--- config.mk ---
export PLATFORM = asap7
export DESIGN_NAME = seq_addsub
export DESIGN_NICKNAME = d
export VERILOG_FILES = /design/src/rtl/seq_addsub.sv
export SDC_FILE = /design/constraint.sdc
export NUM_CORES = 1
export LEC_CHECK = 0
export BUFFER_PORTS_ARGS = -buffer_cell BUFx2_ASAP7_75t_R
export CAP_MARGIN = 20
export CORE_MARGIN = 1.5
export CORE_UTILIZATION = 45
export CORNER = TC
export CTS_BUF_LIST = BUFx16f_ASAP7_75t_R
export DETAILED_ROUTE_END_ITERATION = 10
export PLACE_DENSITY = 0.71
export REMOVE_ABC_BUFFERS = 1
export SYNTH_ARGS = -nofsm -noshare
export SYNTH_HDL_FRONTEND = slang
export SYNTH_SLANG_ARGS = --single-unit
export TNS_END_PERCENT = 50
--- constraint.sdc ---
# times in ps, capacitances in fF
create_clock -name CLK -period 1190 [get_ports CLK]
set_clock_uncertainty 10 [all_clocks]
set_input_delay 0 -clock CLK [delete_from_list [all_inputs] [get_ports CLK]]
set_output_delay 0 -clock CLK [all_outputs]
set_load 2 [all_outputs]
--- src/rtl/seq_addsub.sv ---
// Multi-cycle N-bit adder/subtractor: one W-bit chunk per clock through a short carry chain.
// S/CO/OV are published together on the completion edge and held until the next completion.
module seq_addsub #(
  parameter int N = 32,
  parameter int W = 8
) (
  input  logic         CLK,
  input  logic         RST_N,
  input  logic         START,
  input  logic         SUB,
  input  logic [N-1:0] A,
  input  logic [N-1:0] B,
  input  logic         CI,
  output logic         BUSY,
  output logic         DONE,
  output logic [N-1:0] S,
  output logic         CO,
  output logic         OV
);
  localparam int K  = N / W;
  localparam int CW = (K > 1) ? $clog2(K) : 1;
  localparam logic [CW-1:0] LAST = CW'(K - 1);

  typedef enum logic [1:0] {IDLE, RUN, FIN} state_t;

  state_t        state_q, state_d;
  logic [N-1:0]  a_q, a_d, b_q, b_d, p_q, p_d, s_q, s_d;
  logic          c_q, c_d, co_q, co_d, ov_q, ov_d;
  logic [CW-1:0] cnt_q, cnt_d;
  logic [W-1:0]  a_chunk, b_chunk;
  logic [W:0]    sum;
  logic          accept, last;

  function automatic logic signed_ovf(input logic a_msb, input logic b_msb, input logic s_msb);
    return (a_msb == b_msb) && (s_msb != a_msb);
  endfunction

  // START is only honoured outside RUN, so in-flight operands are never re-sampled
  assign accept = START && (state_q != RUN);
  assign last   = (cnt_q == LAST);

  always_ff @(posedge CLK or negedge RST_N) begin
    if (!RST_N) state_q <= IDLE;
    else        state_q <= state_d;
  end

  always_comb begin
    state_d = state_q;
    unique case (state_q)
      IDLE:    if (START) state_d = RUN;
      RUN:     if (last)  state_d = FIN;
      FIN:     state_d = START ? RUN : IDLE;
      default: state_d = IDLE;
    endcase
  end

  always_comb begin
    BUSY = (state_q == RUN);
    DONE = (state_q == FIN);
    S    = s_q;
    CO   = co_q;
    OV   = ov_q;
  end

  always_comb begin
    a_chunk = '0;
    b_chunk = '0;
    for (int k = 0; k < K; k++) begin
      if (cnt_q == CW'(k)) begin
        a_chunk = a_q[k*W +: W];
        b_chunk = b_q[k*W +: W];
      end
    end
    sum = {1'b0, a_chunk} + {1'b0, b_chunk} + {{W{1'b0}}, c_q};

    a_d   = a_q;
    b_d   = b_q;
    c_d   = c_q;
    p_d   = p_q;
    cnt_d = cnt_q;
    s_d   = s_q;
    co_d  = co_q;
    ov_d  = ov_q;

    if (accept) begin
      // Subtraction as A + ~B + !CI: the borrow-in becomes an inverted carry-in
      a_d   = A;
      b_d   = SUB ? ~B : B;
      c_d   = SUB ? ~CI : CI;
      p_d   = '0;
      cnt_d = '0;
    end else if (state_q == RUN) begin
      for (int k = 0; k < K; k++) begin
        if (cnt_q == CW'(k)) p_d[k*W +: W] = sum[W-1:0];
      end
      c_d   = sum[W];
      cnt_d = last ? '0 : cnt_q + 1'b1;
      if (last) begin
        s_d  = p_d;
        co_d = sum[W];
        ov_d = signed_ovf(a_q[N-1], b_q[N-1], p_d[N-1]);
      end
    end
  end

  always_ff @(posedge CLK or negedge RST_N) begin
    if (!RST_N) begin
      a_q   <= '0;
      b_q   <= '0;
      p_q   <= '0;
      c_q   <= 1'b0;
      cnt_q <= '0;
      s_q   <= '0;
      co_q  <= 1'b0;
      ov_q  <= 1'b0;
    end else begin
      a_q   <= a_d;
      b_q   <= b_d;
      p_q   <= p_d;
      c_q   <= c_d;
      cnt_q <= cnt_d;
      s_q   <= s_d;
      co_q  <= co_d;
      ov_q  <= ov_d;
    end
  end

endmodule

==> flow_metrics.env, run 1 <==
export IMPL_yosys_top_cells_area="DFFASRHQNx1 (48%), AO21x1 (6.9%), NAND2x1 (6.2%)"
export IMPL_dr_first_iter_drc_count=176
export IMPL_yosysMostFrequentCell="DFFASRHQNx1"
export IMPL_clk_latency_ps=61
export IMPL_synthArstFlopShare=1.00
export IMPL_synthDistinctLibCells=38
export IMPL_slew_headroom=0.290
export IMPL_finalHoldViolations=0
export IMPL_drv_cap=0
export IMPL_syn2layout_area_growth_pct=32.7
export IMPL_vias_per_cell=6.28
export IMPL_synth_warnings=1
export IMPL_port_buffers=104
export IMPL_setup_violations=0
export IMPL_grt_use_total=0.0824
export IMPL_avgSynthCellArea_sq_um=0.150
export IMPL_vdd_drop_max_mv=2.81
export IMPL_cts_root_buf="BUFx16f"
export IMPL_syn_inst=670
export IMPL_cpLargestDelayFamily="compound AO/OA/AOI/OAI gates"
export IMPL_yosysSeqAreaShare=0.481
export IMPL_critPathBufInv=3
export IMPL_drc=0
export IMPL_synth_commonest_cells="DFFASRHQNx1 (127), AO21x1 (79), INVx1 (78)"
export IMPL_slowest_delay_ps=120
export IMPL_p_leak_uw=0.0909
export IMPL_outcome="complete, no violations"
export IMPL_worst_setup_path_start_kind="register"
export IMPL_grt_pass1_wl_mm=3.41
export IMPL_htree_num_levels=4
export IMPL_max_clock_freq_ghz=1.70
export IMPL_gr_total_overflow=0
export IMPL_cts_tree="done"
export IMPL_routed_wl_mm=2.15
export IMPL_dpl_hpwl_mm=1.41
export IMPL_synth_seq_cells=127
export IMPL_tns_ps=0
export IMPL_cts_sinks=127
export IMPL_crit_path_end_kind="register"
export IMPL_yosysTopAreaCell="DFFASRHQNx1"
export IMPL_coreArea_sq_um=217
export IMPL_antenna_cells=0
export IMPL_wl_per_cell_microns=1.82
export IMPL_criticalPathCategory="reg -> reg"
export IMPL_clockBufferDepth=2
export IMPL_finalCriticalPeriod_ps=589
export IMPL_ios=105
export IMPL_start_util=0.461
export IMPL_final_nets=1129
export IMPL_cpMostUsedCell="INVx1"
export IMPL_path_clk_slew_ps=12
export IMPL_hp_class="in -> reg"
export IMPL_synth_flop_cell="DFFASRHQNx1"
export IMPL_pre_cts_ws_ps=609
export IMPL_numCtsBuffers=17
export IMPL_arrival_ps=611
export IMPL_grt_max_degree=72
export IMPL_yosysTopAreaCellShare=0.481
export IMPL_p_per_area_mw_per_mm2=7020
export IMPL_num_rows=54
export IMPL_dieWidth_microns=17.9
export IMPL_cp_max_fo=22
export IMPL_die_area_sq_um=321
export IMPL_cp_slowest_cell="DFFASRHQNx1"
export IMPL_post_cts_setup_buffers=0
export IMPL_min_period_over_period=0.495
export IMPL_rsz0062_at_grt="no"
export IMPL_worst_pin_slew_ps=227
export IMPL_ant_nets=0
export IMPL_syn_area_sq_um=100
export IMPL_required_ps=1212
export IMPL_firstDrtPassIters=3
export IMPL_drive_above_1_share=0.440
export IMPL_slew_viol_final=0
export IMPL_grt_pass1_vias=6844
export IMPL_crit_path_cell_trace="INVx1 -> OA211x2 -> AO21x1 -> FAx1 -> INVx1 -> FAx1 -> INVx1 -> AO21x1 -> AO221x1 -> NAND2x1 -> XNOR2x2 -> OAI22x1"
export IMPL_layout_setup_ws_ps=601
export IMPL_die_h_microns=17.9
export IMPL_place_congestion=0.540
export IMPL_vias=7406
area by class of cell:
type / count / area (sq um)
Fill cell: 1026 / 84.3
Sequential cell: 127 / 48.1
Multi-Input combinational cell: 417 / 44.7
Timing Repair Buffer: 290 / 21.4
Tie cell: 127 / 5.55
Clock buffer: 17 / 5.45
Inverter: 78 / 3.41
Tap cell: 108 / 3.15
Clock inverter: 15 / 1.21
worst min-delay path: cells and delay by family:
kind / cells / cell delay, ps
xor+xnor: 1 / 25
compound gates: 1 / 22
buf+inv: 3 / 45
final timing paths:
path / start / end / slack, ps / cells past startpoint
min in group asynchronous: RST_N / S[15] / 9 / 5
min: B[18] / b_q[18] / 8 / 5
max reg2reg: cnt_q[1] / p_q[14] / 601 / 12
max: cnt_q[1] / p_q[14] / 601 / 12
max in group asynchronous: RST_N / a_q[27] / 1096 / 5
min reg2reg: p_q[8] / p_q[8] / 50 / 1
registers in the layout (all words and copies together), names as in the netlist, 2 cells and up:
signal and flops:
S 32, cnt_q 2, a_q 32, p_q 24, b_q 32, state_q 2
logic make-up (layout without fill, tap and decap cells):
family                   count (synthesis)  after routing  synth area share
AO/OA/AOI/OAI                          205            205             0.223
XOR/XNOR                                44             44            0.0706
adder cells (fa/ha/maj)                  5              5           0.00801
buffers and inverters                  125            400            0.0729
flip-flops                             127            127             0.481
other                                    1            127          0.000437
AND/OR/NAND/NOR                        163            163             0.145
layer usage:
metal | vias to the layer above | routed length [microns] | track usage
M4 | 70 | 186 | 0.0243
M5 | 0 | 81 | 0.0294
M6 | 0 | 0 | 0
M3 | 387 | 1040 | 0.161
M2 | 4100 | 843 | 0.190
M1 | 2849 | - | -
M7 | - | 0 | 0
where the power goes:
part	switching (uW)	internal, uW	leakage, uW	total [uW]
combinational	283	241	0.0590	524
sequential	36.1	207	0.0218	243
clock	63.6	103	0.0101	166
stage by stage:
| stage | total power [uW] | hold WS (ps) | utilization | std cells | area [sq um] |
|---|---|---|---|---|---|
| after global routing | 967 | 6.17 | 0.612 | 1179 | 133 |
| after global placement | 744 | 14.6 | 0.520 | 967 | 113 |
| after detailed placement | 748 | 14.7 | 0.520 | 967 | 113 |
| after CTS | 935 | 3.67 | 0.612 | 1179 | 133 |
| final | 934 | 7.81 | 0.612 | 1179 | 133 |
| after floorplan | 669 | -31.2 | - | 749 | 102 |
repair_timing:
item	in CTS	in global routing
hold buffers	180	0
hold endpoints to repair	135	0
endpoints found under the setup margin	0	0
placed cells by master (no fill, tap or decap), types with 3 or more instances in the layout:
master	n
AND3x1	20
INVx3	3
OR2x2	5
AO21x1	79
AOI21x1	4
OR3x1	5
OAI22x1	26
BUFx3	6
TIEHIx1	127
DFFASRHQNx1	127
OA21x2	52
INVx2	6
XNOR2x2	10
BUFx16f	17
MAJx2	3
BUFx2	282
NOR2x1	45
OAI21x1	6
XOR2x2	33
OA22x2	3
INVx5	4
OA211x2	26
AND2x2	10
INVx1	78
NAND2x1	71
Power figures use the tool's default switching activity.
==> run 2, diff against run 1 <==
==> constraint.sdc (replaced) <==
# times in ps, capacitances in fF
create_clock -name CLK -period 550 [get_ports CLK]
set_clock_uncertainty 10 [all_clocks]
set_input_delay 0 -clock CLK [delete_from_list [all_inputs] [get_ports CLK]]
set_output_delay 0 -clock CLK [all_outputs]
set_load 2 [all_outputs]
==> flow_metrics.env, run 2 (synthesis results as in run 1) <==
export IMPL_cts_sinks=127
export IMPL_firstDrtPassIters=4
export IMPL_cts_root_buf="BUFx16f"
export IMPL_clockBufferDepth=2
export IMPL_num_rows=54
export IMPL_slowest_delay_ps=59
export IMPL_p_per_area_mw_per_mm2=15300
export IMPL_place_congestion=0.544
export IMPL_wl_per_cell_microns=1.83
export IMPL_die_area_sq_um=321
export IMPL_holdWs_ps=-0.205
export IMPL_grt_use_total=0.0838
export IMPL_crit_path_cell_trace="INVx1 -> OA211x2 -> AO21x1 -> FAx1 -> INVx1 -> FAx1 -> INVx1 -> AO21x1 -> AO221x1 -> NAND2x1 -> XNOR2x2 -> OAI22x1"
export IMPL_instances_no_fill=1192
export IMPL_violations="hold timing"
export IMPL_layout_commonest_cell="BUFx2"
export IMPL_syn2layout_area_growth_pct=33.6
export IMPL_vias=7464
export IMPL_grt_max_degree=55
export IMPL_rsz0062_at_grt="no"
export IMPL_outcome="finished, violations left"
export IMPL_drc=0
export IMPL_required_ps=573
export IMPL_routed_wl_mm=2.18
export IMPL_worst_setup_path_start_kind="register"
export IMPL_gr_total_overflow=0
export IMPL_antenna_cells=0
export IMPL_ios=105
export IMPL_ant_nets=0
export IMPL_start_util=0.461
export IMPL_fill_cells=1089
export IMPL_drive_above_1_share=0.444
export IMPL_finalHoldViolations=1
export IMPL_grt_pass1_wl_mm=3.50
export IMPL_criticalPathCategory="reg -> reg"
export IMPL_vias_per_cell=6.26
export IMPL_dpl_hpwl_mm=1.47
export IMPL_coreArea_sq_um=217
export IMPL_finalCriticalPeriod_ps=468
export IMPL_crit_path_end_kind="register"
export IMPL_cpMostUsedCell="INVx1"
export IMPL_cp_slowest_cell="OA211x2"
export IMPL_port_buffers=104
export IMPL_final_nets=1143
export IMPL_cts_tree="done"
export IMPL_min_period_over_period=0.850
export IMPL_slew_headroom=0.381
export IMPL_htree_num_levels=4
export IMPL_max_clock_freq_ghz=2.14
export IMPL_clk_latency_ps=60
export IMPL_numCtsBuffers=17
export IMPL_vdd_drop_max_mv=7.81
export IMPL_dr_first_iter_drc_count=165
export IMPL_grt_pass1_vias=6977
export IMPL_slew_viol_final=0
export IMPL_path_clk_slew_ps=11
export IMPL_arrival_ps=490
export IMPL_worst_pin_slew_ps=198
export IMPL_dieWidth_microns=17.9
export IMPL_cp_max_fo=17
export IMPL_hp_class="in -> async"
export IMPL_setup_violations=0
export IMPL_drv_cap=0
export IMPL_dpl_cell_count=974
export IMPL_layout_common_cells="BUFx2 (290), DFFASRHQNx1 (127), TIEHIx1 (127), INVx1 (81), AO21x1 (79)"
export IMPL_p_leak_uw=0.0918
export IMPL_rrSetupSlack_ps=82
export IMPL_die_h_microns=17.9
==> run 2: worst max-delay path, delay by kind of cell, from the launching register on <==
kind / cells / cell delay (ps)
AND/OR/NAND/NOR: 1 / 18
AO/OA/AOI/OAI: 5 / 165
buffers and inverters: 3 / 74
adder cells (fa/ha/maj): 2 / 69
flip-flops: 1 / 58
XOR/XNOR: 1 / 46
==> run 2: area by class of cell <==
| class | count | area, sq um | share of cell area |
|---|---|---|---|
| flip-flops and latches | 127 | 48.1 | 0.360 |
| well taps | 108 | 3.15 | 0.0235 |
| clock buffers | 17 | 5.45 | 0.0407 |
| repair buffers | 304 | 22.4 | 0.168 |
| inverters | 78 | 3.41 | 0.0255 |
| tie cells | 127 | 5.55 | 0.0415 |
| clock inverters | 14 | 0.991 | 0.00741 |
| multi-input cells | 417 | 44.7 | 0.334 |
==> run 2: routing by layer <==
layer  global-route usage  routed length, microns  vias up
M1                      -                       -     2876
M7                      0                       0        -
M2                  0.192                     830     4066
M3                  0.167                    1060      462
M5                 0.0253                      74        0
M6                      0                       0        0
M4                 0.0262                     211       60
==> run 2: stage by stage <==
stage	setup slack, ps	setup TNS, ps	total power, uW	utilization	cell area [sq um]
floorplan	-152	-3192	1450	-	102
global placement	89.3	0	1630	0.523	114
detailed placement	84.3	0	1640	0.523	114
CTS	82.4	0	2050	0.616	134
global route	59.8	0	2120	0.616	134
finish	82.4	0	2050	0.616	134
==> run 2: report_power, final <==
| part | leakage (uW) | switching [uW] | total (uW) | internal, uW |
|---|---|---|---|---|
| clock network | 0.00972 | 132 | 351 | 219 |
| logic | 0.0602 | 623 | 1170 | 548 |
| registers | 0.0218 | 78.9 | 528 | 449 |
| total | 0.0918 | 833 | 2050 | 1220 |
==> run 2: path summary, 6_finish.rpt <==
kind,start,cells after the start,endpoint
setup / recovery,cnt_q[1],12,p_q[14]
max in group asynchronous,RST_N,5,S[18]
hold reg to reg,p_q[0],1,p_q[0]
setup reg to reg,cnt_q[1],12,p_q[14]
min in group CLK,A[17],5,a_q[17]
hold / removal,RST_N,4,S[3]
==> run 2: what timing repair did <==
item / in CTS / in global routing
gates resized for setup: 0 / 0
endpoints found under the hold margin: 159 / 0
setup buffers: 0 / 0
hold buffers: 187 / 0
==> run 3, diff against run 2 <==
==> constraint.sdc (replaced) <==
# times in ps, capacitances in fF
create_clock -name CLK -period 550 [get_ports CLK]
set_clock_uncertainty 10 [all_clocks]
set_input_delay 27.5 -clock CLK [delete_from_list [all_inputs] [get_ports CLK]]
set_output_delay 27.5 -clock CLK [all_outputs]
set_load 2 [all_outputs]
==> flow_metrics.env, run 3 (synthesis results as in run 1) <==
export IMPL_r2r_start="cnt_q[1]"
export IMPL_fin_util=0.571
export IMPL_start_util=0.461
export IMPL_cpMostUsedCell="INVx1"
export IMPL_cp_max_fo=17
export IMPL_wl_per_cell_microns=1.88
export IMPL_arrival_ps=488
export IMPL_clockBufferDepth=2
export IMPL_instances_no_fill=1058
export IMPL_layout_commonest_cell="BUFx2"
export IMPL_hp_class="in -> reg"
export IMPL_drc=0
export IMPL_worst_setup_path_start_kind="register"
export IMPL_outcome="complete, no violations"
export IMPL_p_per_area_mw_per_mm2=16000
export IMPL_slew_headroom=0.449
export IMPL_gr_total_overflow=0
export IMPL_path_clk_slew_ps=11
export IMPL_clk_latency_ps=64
export IMPL_crit_path_cell_trace="INVx1 -> OA211x2 -> AO21x1 -> FAx1 -> INVx1 -> FAx1 -> INVx1 -> AO21x1 -> AO221x1 -> NAND2x1 -> XNOR2x2 -> OAI22x1"
export IMPL_rsz0062_at_grt="no"
export IMPL_layout_common_cells="BUFx2 (159), DFFASRHQNx1 (127), TIEHIx1 (127), INVx1 (79), AO21x1 (79)"
export IMPL_grt_use_total=0.0761
export IMPL_required_ps=572
export IMPL_fill_cells=1139
export IMPL_vdd_drop_max_mv=6.36
export IMPL_drv_cap=0
export IMPL_min_period_over_period=0.848
export IMPL_coreArea_sq_um=217
export IMPL_finalPower_uw=1980
export IMPL_slew_viol_final=0
export IMPL_dr_first_iter_drc_count=164
export IMPL_syn2layout_area_growth_pct=23.8
export IMPL_multi_input_area_sq_um=44.7
export IMPL_stdcell_area_sq_um=124
export IMPL_grt_max_degree=72
export IMPL_drive_above_1_share=0.367
export IMPL_max_clock_freq_ghz=2.14
export IMPL_routed_wl_mm=1.99
export IMPL_port_buffers=104
export IMPL_regArea_sq_um=48.1
export IMPL_dpl_cell_count=974
export IMPL_dpl_hpwl_mm=1.47
export IMPL_numCtsBuffers=17
export IMPL_grt_pass1_wl_mm=3.16
export IMPL_slowest_delay_ps=60
export IMPL_placed_cell_area_sq_um=114
export IMPL_htree_num_levels=4
export IMPL_post_cts_setup_buffers=0
export IMPL_die_h_microns=17.9
export IMPL_p_leak_uw=0.0819
export IMPL_final_nets=1012
export IMPL_ant_nets=0
export IMPL_cts_hold_buf=50
export IMPL_vias_per_cell=6.47
export IMPL_crit_path_end_kind="register"
export IMPL_vias=6843
export IMPL_cts_sinks=127
export IMPL_grt_pass1_vias=6295
export IMPL_dieWidth_microns=17.9
export IMPL_place_congestion=0.540
export IMPL_worst_pin_slew_ps=176
export IMPL_cts_resized=0
export IMPL_cts_tree="done"
export IMPL_cp_slowest_cell="OA211x2"
export IMPL_num_rows=54
export IMPL_setup_violations=0
export IMPL_finalHoldViolations=0
export IMPL_antenna_cells=0
export IMPL_firstDrtPassIters=4
export IMPL_crit_start="cnt_q[1]"
export IMPL_hp_start="B[6]"
export IMPL_finalCriticalPeriod_ps=467
export IMPL_cts_root_buf="BUFx16f"
export IMPL_criticalPathCategory="reg -> reg"
export IMPL_die_area_sq_um=321
export IMPL_ios=105
[run 3: cell types whose count changed in the layout (fill, tap and decap cells not counted)]
cell | previous run | this run
INVx2 | 4 | 6
INVx4 | 3 | 0
INVx1 | 81 | 79
INVx3 | 2 | 3
BUFx6f | 1 | 2
BUFx2 | 290 | 159
INVx6 | 1 | 0
BUFx3 | 12 | 11
[run 3: critical path, delay by kind of cell (launching register included)]
| kind | cells | cell delay (ps) |
|---|---|---|
| adder cells (fa/ha/maj) | 2 | 66 |
| AND/OR/NAND/NOR | 1 | 18 |
| AO/OA/AOI/OAI | 5 | 166 |
| buffers and inverters | 3 | 75 |
| flip-flops | 1 | 58 |
| XOR/XNOR | 1 | 46 |
[run 3: worst paths after layout]
kind | end | slack (ps) | cells after the start
worst max-delay path | p_q[14] | 83 | 12
worst min-delay path | b_q[6] | 3 | 3
worst max register to register | p_q[14] | 83 | 12
worst min register to register | p_q[17] | 50 | 1
max in group asynchronous | a_q[23] | 402 | 4
min in group asynchronous | S[14] | 4 | 3
[run 3: area by class of cell]
| cell class | count | share of cell area |
|---|---|---|
| well taps | 108 | 0.0254 |
| clock inverters | 11 | 0.00576 |
| tie cells | 127 | 0.0448 |
| clock buffers | 17 | 0.0440 |
| multi-input cells | 417 | 0.360 |
| repair buffers | 173 | 0.104 |
| inverters | 78 | 0.0275 |
| flip-flops and latches | 127 | 0.388 |
[run 3: metrics by stage]
| stage | TNS (ps) | hold WS (ps) | setup WS [ps] |
|---|---|---|---|
| final | 0 | 2.58 | 83.5 |
| after global routing | 0 | 0.255 | 56.2 |
| after CTS | 0 | 0.112 | 84.3 |
| after detailed placement | 0 | 42.2 | 87.4 |
| after global placement | 0 | 42.1 | 89.0 |
| after floorplan | -3192 | -3.66 | -152 |
[run 3: power by group]
part / total (uW) / switching (uW) / internal [uW]
registers: 527 / 78.4 / 449
clock network: 339 / 123 / 216
logic: 1120 / 608 / 508
total: 1980 / 810 / 1170
[run 3: routing by layer]
layer | routed length [microns] | part of all wire | track usage | up-vias
M4 | 195 | 0.098 | 0.0269 | 65
M5 | 75 | 0.038 | 0.0256 | 0
M7 | 0 | 0 | 0 | -
M1 | - | - | - | 2611
M3 | 916 | 0.46 | 0.138 | 385
M2 | 806 | 0.40 | 0.185 | 3782
M6 | 0 | 0 | 0 | 0
